[src/rtl/fifo_stream_drain.sv]
// Read-side drain stage for a synchronous FIFO: issues reads, absorbs the one-cycle read
// latency in a 3-entry skid buffer and presents words on a valid/ready stream.
module fifo_stream_drain #(
  parameter int unsigned WIDTH = 16
) (
  input  logic             clk,
  input  logic             rst_n,
  input  logic             enable,
  input  logic             flush,
  input  logic             fifo_empty,
  input  logic             fifo_underflow,
  input  logic [WIDTH-1:0] fifo_data_out,
  output logic             fifo_rd_en,
  output logic             m_valid,
  output logic [WIDTH-1:0] m_data,
  input  logic             m_ready,
  output logic [15:0]      word_count,
  output logic             err_underflow,
  output logic             busy
);

  logic [1:0]       occ_q, occ_d;
  logic [1:0]       wr_ptr_q, wr_ptr_d;
  logic [1:0]       rd_ptr_q, rd_ptr_d;
  logic             inflight_q, inflight_d;
  logic [WIDTH-1:0] mem_q [3];
  logic [WIDTH-1:0] mem_d [3];
  logic [15:0]      count_q, count_d;
  logic             err_q, err_d;
  logic [2:0]       pending;
  logic             push, pop;

  function automatic logic [1:0] ptr_next(input logic [1:0] p);
    return (p == 2'd2) ? 2'd0 : p + 2'd1;
  endfunction

  always_comb begin
    // Reads depend only on registered occupancy, never on m_ready.
    pending       = {1'b0, occ_q} + {2'b00, inflight_q};
    fifo_rd_en    = enable && !flush && !fifo_empty && (pending < 3'd3);
    m_valid       = (occ_q != 2'd0);
    m_data        = mem_q[rd_ptr_q];
    busy          = m_valid || inflight_q;
    word_count    = count_q;
    err_underflow = err_q;

    push = inflight_q && !flush && !fifo_underflow;
    pop  = m_valid && m_ready;

    occ_d      = occ_q;
    wr_ptr_d   = wr_ptr_q;
    rd_ptr_d   = rd_ptr_q;
    inflight_d = fifo_rd_en;
    mem_d      = mem_q;
    count_d    = count_q;
    err_d      = err_q;

    if (inflight_q && !flush && fifo_underflow) err_d = 1'b1;
    if (pop) count_d = count_q + 16'd1;

    if (push) begin
      mem_d[wr_ptr_q] = fifo_data_out;
      wr_ptr_d        = ptr_next(wr_ptr_q);
    end
    if (pop) rd_ptr_d = ptr_next(rd_ptr_q);

    unique case ({push, pop})
      2'b10:   occ_d = occ_q + 2'd1;
      2'b01:   occ_d = occ_q - 2'd1;
      default: occ_d = occ_q;
    endcase

    // Flush drops buffered words and the in-flight read; handshake still counts.
    if (flush) begin
      occ_d      = 2'd0;
      wr_ptr_d   = 2'd0;
      rd_ptr_d   = 2'd0;
      inflight_d = 1'b0;
    end
  end

  always_ff @(posedge clk or negedge rst_n) begin
    if (!rst_n) begin
      occ_q      <= 2'd0;
      wr_ptr_q   <= 2'd0;
      rd_ptr_q   <= 2'd0;
      inflight_q <= 1'b0;
      mem_q      <= '{default: '0};
      count_q    <= 16'd0;
      err_q      <= 1'b0;
    end else begin
      occ_q      <= occ_d;
      wr_ptr_q   <= wr_ptr_d;
      rd_ptr_q   <= rd_ptr_d;
      inflight_q <= inflight_d;
      mem_q      <= mem_d;
      count_q    <= count_d;
      err_q      <= err_d;
    end
  end

endmodule

[config.mk]
export PLATFORM = ihp-sg13g2
export DESIGN_NAME = fifo_stream_drain
export DESIGN_NICKNAME = d
export VERILOG_FILES = /design/src/rtl/fifo_stream_drain.sv
export SDC_FILE = /design/constraint.sdc
export NUM_CORES = 1
export LEC_CHECK = 0
export ABC_CLOCK_PERIOD_IN_PS = 1300
export BUFFER_PORTS_ARGS = -buffer_cell sg13g2_buf_4
export CAP_MARGIN = 20
export CORE_MARGIN = 17
export CORE_UTILIZATION = 40
export CTS_CLUSTER_SIZE = 8
export DETAILED_ROUTE_END_ITERATION = 6
export PLACE_DENSITY = 0.71
export SLEW_MARGIN = 5
export SYNTH_ARGS = -nofsm -noshare
export SYNTH_HDL_FRONTEND = slang
export SYNTH_SLANG_ARGS = --single-unit
[constraint.sdc]
create_clock -name clk -period 1.3 [get_ports clk]
set_clock_uncertainty 0.05 [all_clocks]
set_input_delay 0 -clock clk [delete_from_list [all_inputs] [get_ports clk]]
set_output_delay 0 -clock clk [all_outputs]
set_load 0.02 [all_outputs]
==> run summary, run 1 <==
Timing
* 0.173 ns — worst hold slack across all endpoints
* 89.4% — relative slew slack
* 91.3% — share of the clock period used by the worst path
* 0.842 GHz — highest attainable clock frequency
* 0 — max-slew violation count
* 0.266 ns — transition time of the tightest slew-check pin
* 0 — final setup vio count
* false — unrepaired setup endpoints after global routing
* 0 — Final Hold Vio Count
* 1 — pins over their fanout limit
* 1.19 ns — time the worst path needs with I/O delays and setup

Routing
* 10,500 um — wire length after detailed routing
* 0 — DRT antenna net count
* 0 — remaining routing DRC violations
* 113 — DRC violation total after the first TritonRoute iteration
* 25.9 um — WL per Instance
* 5.77 — Via-to-Cell Ratio
* 4 — drt first pass iters
* 2,348 — vias after detailed routing

Cells and area
* 7780 um^2 — fin area
* 424 — Final Net Count
* 754 — Fill cells
* 54.7% — Final Core Density
* 0 — antenna diode count
* 2250 um^2 — multi-input gate area in the final layout
* 30.9% — layout overhead on the synthesized area
* 26.5% — ratio of cells with drive above 1 in the final layout
* 407 — Finished Layout Cells
* 3530 um^2 — register cell area after layout

Hold path
* in -> reg — Tightest Hold Check Type

Global routing
* 0 — number of antenna violations at the first check in global routing
* 17 — largest net degree at the start of global routing
* 2,605 — number of global-route vias before repair
* 0 — gr ovfl total
* 6.20% — total global-route track usage
* 16,800 um — wire length of the first global-routing pass

Critical path
* register — Startpoint Class
* register — Crit. End Element
* 0.11 ns — reg2reg setup slack
* 1.35 ns — CP arrival
* 1.46 ns — required time at the endpoint of the critical path
* 7 — peak fanout along the critical path
* reg -> reg — type of the worst setup path

Synth
* 21.7 um^2 — Avg Synthesized Cell Area
* sg13g2_dfrbpq_1 — largest area contributor in the netlist
* 27 — number of distinct standard cells referenced by the synthesized netlist
* 1 — count of synthesis-stage warnings from yosys
* 59.3% — Seq/Total Area, Yosys
* 5940 um^2 — area of the mapped netlist
* sg13g2_dfrbpq_1 59%, sg13g2_mux2_1 11%, sg13g2_mux2_2 4.0%, sg13g2_a21oi_1 3.2%, sg13g2_nand2_1 3.2% — top cells by area in the synthesized netlist
* 274 — count of mapped cells out of synthesis
* 72 — Yosys reg bits
* 59.3% — Yosys top cell area share
* 297 — Synthesized Nets

Power
* 17.3% — Sw Share
* 60.1% — sequential fraction of design power
* 28.0% — Clock Power Share
* 6930 uV — Worst IR Drop VDD
* 706 nW/um^2 — power per standard cell area
* 0.464 uW — leakage power
* 949 uW — Switching Power
* 5490 uW — overall power after layout
* 11.9% — Comb power frac
* 4540 uW — Internal Dissipation

Job
* 0 — reported max-cap violation count

CTS
* 4 — number of levels the H-tree was split into
* 0.33 ns — worst skew pair latency
* sg13g2_buf_4 — root buffer cell
* 0.03 ns — clock edge transition at the registers on the reported setup and hold paths
* done — TritonCTS clock tree
* 72 — Clock Sink Count
* 2 — CTS max path bufs
* 17 — clock buffer count from CTS

Placed design
* 7810 um — half-perimeter wire length after detailed placement
* 354 — placed instance count
* 58 — port bufs
* 6900 um^2 — cell area after placement
* 0.497 — global placement routability congestion

Status
* max-fanout violations — violated checks
* complete, but fails checks — status

Die
* 156 um — overall die width
* 41.8% — Initial Utilization
* 14,200 um^2 — Core ar.
* 0 — number of tapcells
* 31 — standard-cell row count
* 59 — number of top-level pins
* 156 um — y dimension of the die
* 24,300 um^2 — die outline area

timing repair:
action                                 4_1_cts  5_1_grt
setup endpoints to repair                   16       19
hold buffers                                22        0
resized for setup                            4        4
setup buffers                                0        6
pin swaps                                    1        2
endpoints found under the hold margin       74        0
logic make-up after synthesis:
kind of cell / count (synthesis) / synth area share, %
and+or+nand+nor: 81 / 12.3
DFF: 72 / 59.3
muxes: 49 / 15.3
AOI/OAI and AO/OA: 39 / 5.95
xor gates and xnor gates: 17 / 4.15
buffers and inverters: 16 / 2.93
synth_stat cells:
master / n
sg13g2_a21oi_1: 21
sg13g2_and2_1: 16
sg13g2_and3_1: 2
sg13g2_buf_1: 6
sg13g2_buf_2: 1
sg13g2_buf_4: 2
sg13g2_buf_8: 3
sg13g2_dfrbpq_1: 72
sg13g2_inv_1: 4
sg13g2_mux2_1: 37
sg13g2_mux2_2: 12
sg13g2_nand2_1: 26
sg13g2_nand2_2: 1
sg13g2_nand2b_1: 2
sg13g2_nand2b_2: 1
sg13g2_nand3_1: 7
sg13g2_nand3b_1: 2
sg13g2_nand4_1: 1
sg13g2_nor2_1: 11
sg13g2_nor2b_1: 1
sg13g2_nor3_1: 5
sg13g2_nor4_1: 1
sg13g2_nor4_2: 3
sg13g2_o21ai_1: 18
sg13g2_or2_1: 2
sg13g2_xnor2_1: 13
sg13g2_xor2_1: 4
worst max-delay path: stages (launching register included):
cell	delay (ns)
sg13g2_dfrbpq_1	0.22
sg13g2_nand2b_2	0.10
sg13g2_nor4_2	0.23
sg13g2_buf_1	0.26
sg13g2_mux2_1	0.21
layer usage:
| layer | routed length (um) | up-vias | track usage [%] |
|---|---|---|---|
| Metal5 | 0 | - | 0 |
| Metal4 | 49 | 0 | 0 |
| Metal3 | 4390 | 22 | 9.78 |
| Metal2 | 6080 | 1063 | 15.7 |
| Metal1 | - | 1263 | - |
path summary, 6_finish.rpt:
path,startpoint,endpoint,depth (start not counted)
worst max register to register,inflight_q,mem_q[34],4
worst min register to register,word_count[15],word_count[15],1
worst min-delay path,flush,wr_ptr_q[0],3
worst max-delay path,inflight_q,mem_q[34],4
max in group asynchronous,rst_n,mem_q[25],4
min in group asynchronous,rst_n,word_count[3],2
state kept, by name (all words and copies together) (netlist names):
signal and flops:
mem_q 48, word_count 16, occ_q 2, rd_ptr_q 2, wr_ptr_q 2, err_underflow 1, inflight_q 1
cell type report:
| class | instances | area share, % |
|---|---|---|
| timing repair buffer | 120 | 19.9 |
| clock buffer | 17 | 5.04 |
| inverter | 4 | 0.303 |
| multi-input combinational | 186 | 28.9 |
| sequential | 72 | 45.4 |
| clock inverter | 8 | 0.560 |
placed cells by master, fill, tap and decap left out, types with 2 or more instances in the layout:
cell | Yosys | layout
sg13g2_and3_1 | 2 | 2
sg13g2_or2_1 | 2 | 2
sg13g2_o21ai_1 | 18 | 18
sg13g2_nand3b_1 | 2 | 2
sg13g2_a21oi_1 | 21 | 21
sg13g2_xnor2_1 | 13 | 13
sg13g2_xor2_1 | 4 | 4
sg13g2_buf_2 | 1 | 9
sg13g2_nor3_1 | 5 | 5
sg13g2_and2_1 | 16 | 16
sg13g2_nor4_2 | 3 | 3
sg13g2_dfrbpq_1 | 72 | 71
sg13g2_inv_1 | 4 | 11
sg13g2_nand2_1 | 26 | 26
sg13g2_nand2b_1 | 2 | 2
sg13g2_buf_8 | 3 | 17
sg13g2_nand3_1 | 7 | 7
sg13g2_mux2_1 | 37 | 37
sg13g2_buf_1 | 6 | 27
sg13g2_dlygate4sd3_1 | 0 | 22
sg13g2_nor2_1 | 11 | 11
sg13g2_mux2_2 | 12 | 12
sg13g2_buf_4 | 2 | 62
per-stage QoR:
stage          setup WS (ns)   TNS, ns
2_1_floorplan          0.155         0
3_3_place_gp           0.110         0
3_5_place_dp           0.107         0
4_1_cts             -0.00361  -0.00601
5_1_grt              0.00524         0
6_report               0.113         0
power by group through the flow:
stage | Clock, uW | Sequential (uW) | Combinational [uW]
final | 1540 | 3300 | 656
after global routing | 1650 | 3310 | 712
after CTS | 1560 | 3300 | 668
after detailed placement | 0 | 3330 | 621
after global placement | 0 | 3320 | 610
after floorplan | 0 | 3340 | 273
(Power assumes the default switching activity.)
==> inputs of run 2 (changes only) <==
--- a/config.mk
+++ b/config.mk
@@ -8,11 +8,11 @@
 export ABC_CLOCK_PERIOD_IN_PS = 1300
 export BUFFER_PORTS_ARGS = -buffer_cell sg13g2_buf_4
 export CAP_MARGIN = 20
-export CORE_MARGIN = 17
+export CORE_MARGIN = 25
 export CORE_UTILIZATION = 40
 export CTS_CLUSTER_SIZE = 8
 export DETAILED_ROUTE_END_ITERATION = 6
-export PLACE_DENSITY = 0.71
+export PLACE_DENSITY_LB_ADDON = 0.15
 export SLEW_MARGIN = 5
 export SYNTH_ARGS = -nofsm -noshare
 export SYNTH_HDL_FRONTEND = slang
==> run summary, run 2 (synthesis gave the netlist of run 1 again) <==
Status
* complete, but fails checks — status
* max-fanout violations — violated checks

Routing
* 124 — DRC violation total after the first TritonRoute iteration
* 0 — DRT antenna net count
* 5.62 — Via-to-Cell Ratio
* 4780 um — routed wire length on Metal3
* 34 um — sum of Metal4 wire segment lengths after detailed routing
* 4 — drt first pass iters
* 5930 um — routed length on Metal2
* 10,700 um — wire length after detailed routing
* 0 — remaining routing DRC violations
* 26.7 um — WL per Instance
* 2,264 — vias after detailed routing

Die
* 29,500 um^2 — die outline area
* 41.8% — Initial Utilization
* 59 — number of top-level pins
* 172 um — overall die width
* 31 — standard-cell row count
* 0 — number of tapcells
* 172 um — y dimension of the die
* 14,200 um^2 — Core ar.

Timing
* 0.838 GHz — highest attainable clock frequency
* 0.335 ns — transition time of the tightest slew-check pin
* 1.19 ns — time the worst path needs with I/O delays and setup
* 0 — Final Hold Vio Count
* false — unrepaired setup endpoints after global routing
* 0 — max-slew violation count
* 1 — pins over their fanout limit
* 91.8% — share of the clock period used by the worst path
* 0 — final setup vio count
* 0.107 ns — min setup slack post-route
* 86.6% — relative slew slack

Global routing
* 5.23% — total global-route track usage
* 0 — number of antenna violations at the first check in global routing
* 17,000 um — wire length of the first global-routing pass
* 17 — largest net degree at the start of global routing
* 2,550 — number of global-route vias before repair
* 0 — gr ovfl total

CTS
* 0.33 ns — worst skew pair latency
* 17 — clock buffer count from CTS
* 0.03 ns — clock edge transition at the registers on the reported setup and hold paths
* done — TritonCTS clock tree
* 72 — Clock Sink Count
* sg13g2_buf_4 — root buffer cell
* 0 — post-CTS setup buffers
* 2 — CTS max path bufs
* 4 — number of levels the H-tree was split into

Critical path
* 4 — depth of the most critical reg-to-reg path
* 1.14 ns — CP arrival
* reg -> out — type of the worst setup path
* 0.14 ns — reg2reg setup slack
* mem_q[36] — critical register-to-register path endpoint
* inflight_q — reg-to-reg critical path startpoint
* output port — Crit. End Element
* 7 — peak fanout along the critical path
* 1.25 ns — required time at the endpoint of the critical path
* register — Startpoint Class

Cells and area
* 48 — number of flip-flops in the largest register
* 769 — Fill cells
* 30.8% — layout overhead on the synthesized area
* mem_q — register name with the most flops
* 0 — antenna diode count
* 3530 um^2 — register cell area after layout
* 27.0% — ratio of cells with drive above 1 in the final layout
* 71 x sg13g2_dfrbpq_1, 63 x sg13g2_buf_4, 37 x sg13g2_mux2_1 — leading cell types in the layout, fill and taps excluded
* sg13g2_dfrbpq_1 — leading cell type in the layout, fill and taps excluded
* 7770 um^2 — fin area
* 420 — Final Net Count
* 2250 um^2 — multi-input gate area in the final layout

Power
* 705 nW/um^2 — power per standard cell area
* 5830 uV — Worst IR Drop VDD
* 0.462 uW — leakage power

Placed design
* 6950 um^2 — cell area after placement
* 8180 um — half-perimeter wire length after detailed placement
* 0.135 ns — setup slack after placement
* 58 — port bufs
* 0.495 — global placement routability congestion

Hold path
* wr_ptr_q[0] — Hold EP
* in -> reg — Tightest Hold Check Type
* 3 — Hold Path Depth
* flush — Worst Hold Launch

Job
* 0 — reported max-cap violation count

[run 2: cell types whose count changed in the layout (fill, tap and decap cells not counted), sizes merged]
| cell | before | now |
|---|---|---|
| buf | 115 | 111 |
[run 2: report_power, final]
part           total, uW  switching (uW)  internal [uW]
logic                635             271            364
registers           3300            68.7           3230
clock network       1550             602            945
total               5480             942           4540
[run 2: worst max-delay path by stage]
| stage | from | to | slack, ns | depth (start not counted) |
|---|---|---|---|---|
| 5_1_grt | rd_ptr_q[1] | m_data[12] | 0.001 | 5 |
| 4_1_cts | rd_ptr_q[1] | m_data[12] | -0.02 | 5 |
| 3_3_place_gp | inflight_q | mem_q[36] | 0.16 | 4 |
| 3_5_place_dp | inflight_q | mem_q[36] | 0.13 | 4 |
| 6_report | rd_ptr_q[1] | m_data[12] | 0.11 | 5 |
| 2_1_floorplan | inflight_q | mem_q[32] | 0.16 | 5 |
[run 2: what timing repair did]
item,CTS,global route
hold endpoints to repair,73,0
gates resized for setup,1,7
setup endpoints to repair,4,16
hold buffers,22,0
pin swaps,0,1
[run 2: layout make-up]
cell class / instances / share of cell area [%]
Sequential cell: 72 / 45.4
Multi-Input combinational cell: 186 / 28.9
Timing Repair Buffer: 116 / 19.8
Clock buffer: 17 / 5.04
Clock inverter: 8 / 0.560
Inverter: 4 / 0.303
[run 2: stage by stage]
stage,util [%],std cells,total power [uW],hold slack [ns],setup TNS [ns]
final,54.6,403,5480,0.162,0
after global placement,48.8,356,3930,0.104,0
after detailed placement,48.8,356,3940,0.109,0
after global routing,54.6,403,5680,0.154,0
after floorplan,-,274,3610,0.0470,0
after CTS,54.4,403,5530,0.159,-0.0325
[run 2: worst max-delay path: stages, from the launching register on]
cell	delay, ns
sg13g2_dfrbpq_1	0.19
sg13g2_nor2b_2	0.18
sg13g2_buf_2	0.16
sg13g2_nand2_1	0.07
sg13g2_o21ai_1	0.06
sg13g2_buf_4	0.14
[run 2: per-layer routing]
metal   global-route usage (%)  share of wire, %
Metal2                    13.1                55
Metal3                    8.38                45
Metal4                       0              0.32
Metal5                       0                 0
==> inputs of run 3 (changes only) <==
--- a/config.mk
+++ b/config.mk
@@ -13,6 +13,7 @@
 export CTS_CLUSTER_SIZE = 8
 export DETAILED_ROUTE_END_ITERATION = 6
 export PLACE_DENSITY_LB_ADDON = 0.15
+export RECOVER_POWER = 100
 export SLEW_MARGIN = 5
 export SYNTH_ARGS = -nofsm -noshare
 export SYNTH_HDL_FRONTEND = slang
==> run summary, run 3 (synthesis gave the netlist of run 1 again) <==
Global routing
* 0 — gr ovfl total
* 17 — largest net degree at the start of global routing
* 5.23% — total global-route track usage
* 2,550 — number of global-route vias before repair
* 17,000 um — wire length of the first global-routing pass
* 0 — number of antenna violations at the first check in global routing

Routing
* 2,259 — vias after detailed routing
* 0 — remaining routing DRC violations
* 0 — DRT antenna net count
* 106 — DRC violation total after the first TritonRoute iteration
* 5.61 — Via-to-Cell Ratio
* 4840 um — routed wire length on Metal3
* 5930 um — routed length on Metal2
* 26.8 um — WL per Instance
* 10,800 um — wire length after detailed routing
* 38 um — sum of Metal4 wire segment lengths after detailed routing
* 4 — drt first pass iters

CTS
* done — TritonCTS clock tree
* 17 — clock buffer count from CTS
* 0 — post-CTS setup buffers
* 0.33 ns — worst skew pair latency
* 0.03 ns — clock edge transition at the registers on the reported setup and hold paths
* 4 — number of levels the H-tree was split into
* 2 — CTS max path bufs
* 72 — Clock Sink Count
* sg13g2_buf_4 — root buffer cell

Placed design
* 0.495 — global placement routability congestion
* 8180 um — half-perimeter wire length after detailed placement
* 58 — port bufs

Power
* 5400 uW — overall power after layout
* 10.1% — Comb power frac
* 17.4% — Sw Share
* 61.1% — sequential fraction of design power
* 4460 uW — Internal Dissipation
* 0.469 uW — leakage power
* 28.8% — Clock Power Share
* 721 nW/um^2 — power per standard cell area
* 8890 uV — Worst IR Drop VDD
* 940 uW — Switching Power

Timing
* 0 — max-slew violation count
* 94.5% — share of the clock period used by the worst path
* 0.339 ns — transition time of the tightest slew-check pin
* 0 — Final Hold Vio Count
* 1 — pins over their fanout limit
* 86.5% — relative slew slack
* 0.814 GHz — highest attainable clock frequency
* 0.177 ns — worst hold slack across all endpoints
* false — unrepaired setup endpoints after global routing
* 1.23 ns — time the worst path needs with I/O delays and setup
* 0 — final setup vio count

Cells and area
* 0 — antenna diode count
* 17.4% — ratio of cells with drive above 1 in the final layout
* 48 — number of flip-flops in the largest register
* mem_q — register name with the most flops
* sg13g2_dfrbpq_1 — leading cell type in the layout, fill and taps excluded
* 25.9% — layout overhead on the synthesized area
* 71 x sg13g2_dfrbpq_1, 59 x sg13g2_buf_1, 37 x sg13g2_mux2_1 — leading cell types in the layout, fill and taps excluded
* 420 — Final Net Count
* 52.6% — Final Core Density

Die
* 14,200 um^2 — Core ar.
* 41.8% — Initial Utilization
* 59 — number of top-level pins
* 172 um — y dimension of the die
* 172 um — overall die width
* 0 — number of tapcells
* 31 — standard-cell row count
* 29,500 um^2 — die outline area

Critical path
* 1.39 ns — CP arrival
* reg -> reg — type of the worst setup path
* register — Crit. End Element
* 7 — peak fanout along the critical path
* 0.07 ns — reg2reg setup slack
* register — Startpoint Class
* 1.47 ns — required time at the endpoint of the critical path

Status
* max-fanout violations — violated checks
* complete, but fails checks — status

Hold path
* in -> reg — Tightest Hold Check Type

Job
* 0 — reported max-cap violation count

run 3: final timing paths:
path / start / endpoint / cells after the start
setup / recovery: wr_ptr_q[1] / mem_q[1] / 4
hold reg to reg: word_count[15] / word_count[15] / 1
max in group asynchronous: rst_n / mem_q[11] / 4
min in group asynchronous: rst_n / word_count[3] / 2
hold / removal: fifo_underflow / err_underflow / 4
setup reg to reg: wr_ptr_q[1] / mem_q[1] / 4
run 3: layout make-up:
| class | instances | area (um^2) |
|---|---|---|
| repair buffers | 116 | 1270 |
| clock inverters | 8 | 43.5 |
| inverters | 4 | 23.6 |
| fillers | 798 | 6740 |
| clock buffers | 17 | 392 |
| flip-flops and latches | 72 | 3530 |
| multi-input cells | 186 | 2230 |
run 3: repair_timing:
action	CTS	global route
pin swaps	0	1
hold endpoints to repair	73	0
resized for setup	1	7
setup endpoints to repair	4	16
hold buffers	22	0
run 3: worst max-delay path, stage by stage, from the launching register on:
cell	delay, ns
sg13g2_dfrbpq_1	0.23
sg13g2_inv_1	0.06
sg13g2_nor4_1	0.32
sg13g2_buf_2	0.25
sg13g2_mux2_2	0.21
run 3: power by group through the flow:
stage | Combinational (uW) | Sequential [uW] | Clock, uW
CTS | 652 | 3300 | 1580
detailed placement | 608 | 3330 | 0
global route | 601 | 3310 | 1670
floorplan | 273 | 3340 | 0
global placement | 605 | 3330 | 0
finish | 547 | 3300 | 1550
run 3: routing by layer:
layer | up-vias | GRT usage [%] | part of all wire (%)
Metal4 | 0 | 0 | 0.35
Metal5 | - | 0 | 0
Metal1 | 1262 | - | -
Metal3 | 13 | 8.38 | 45
Metal2 | 984 | 13.1 | 55
run 3: per-stage QoR:
stage / cell area, um^2 / TNS [ns] / std cells / setup WS [ns]
2_1_floorplan: 5940 / 0 / 274 / 0.155
3_3_place_gp: 6950 / 0 / 356 / 0.156
3_5_place_dp: 6950 / 0 / 356 / 0.135
4_1_cts: 7740 / -0.0325 / 403 / -0.0183
5_1_grt: 7490 / 0 / 403 / 0.000988
6_report: 7490 / 0 / 403 / 0.0719
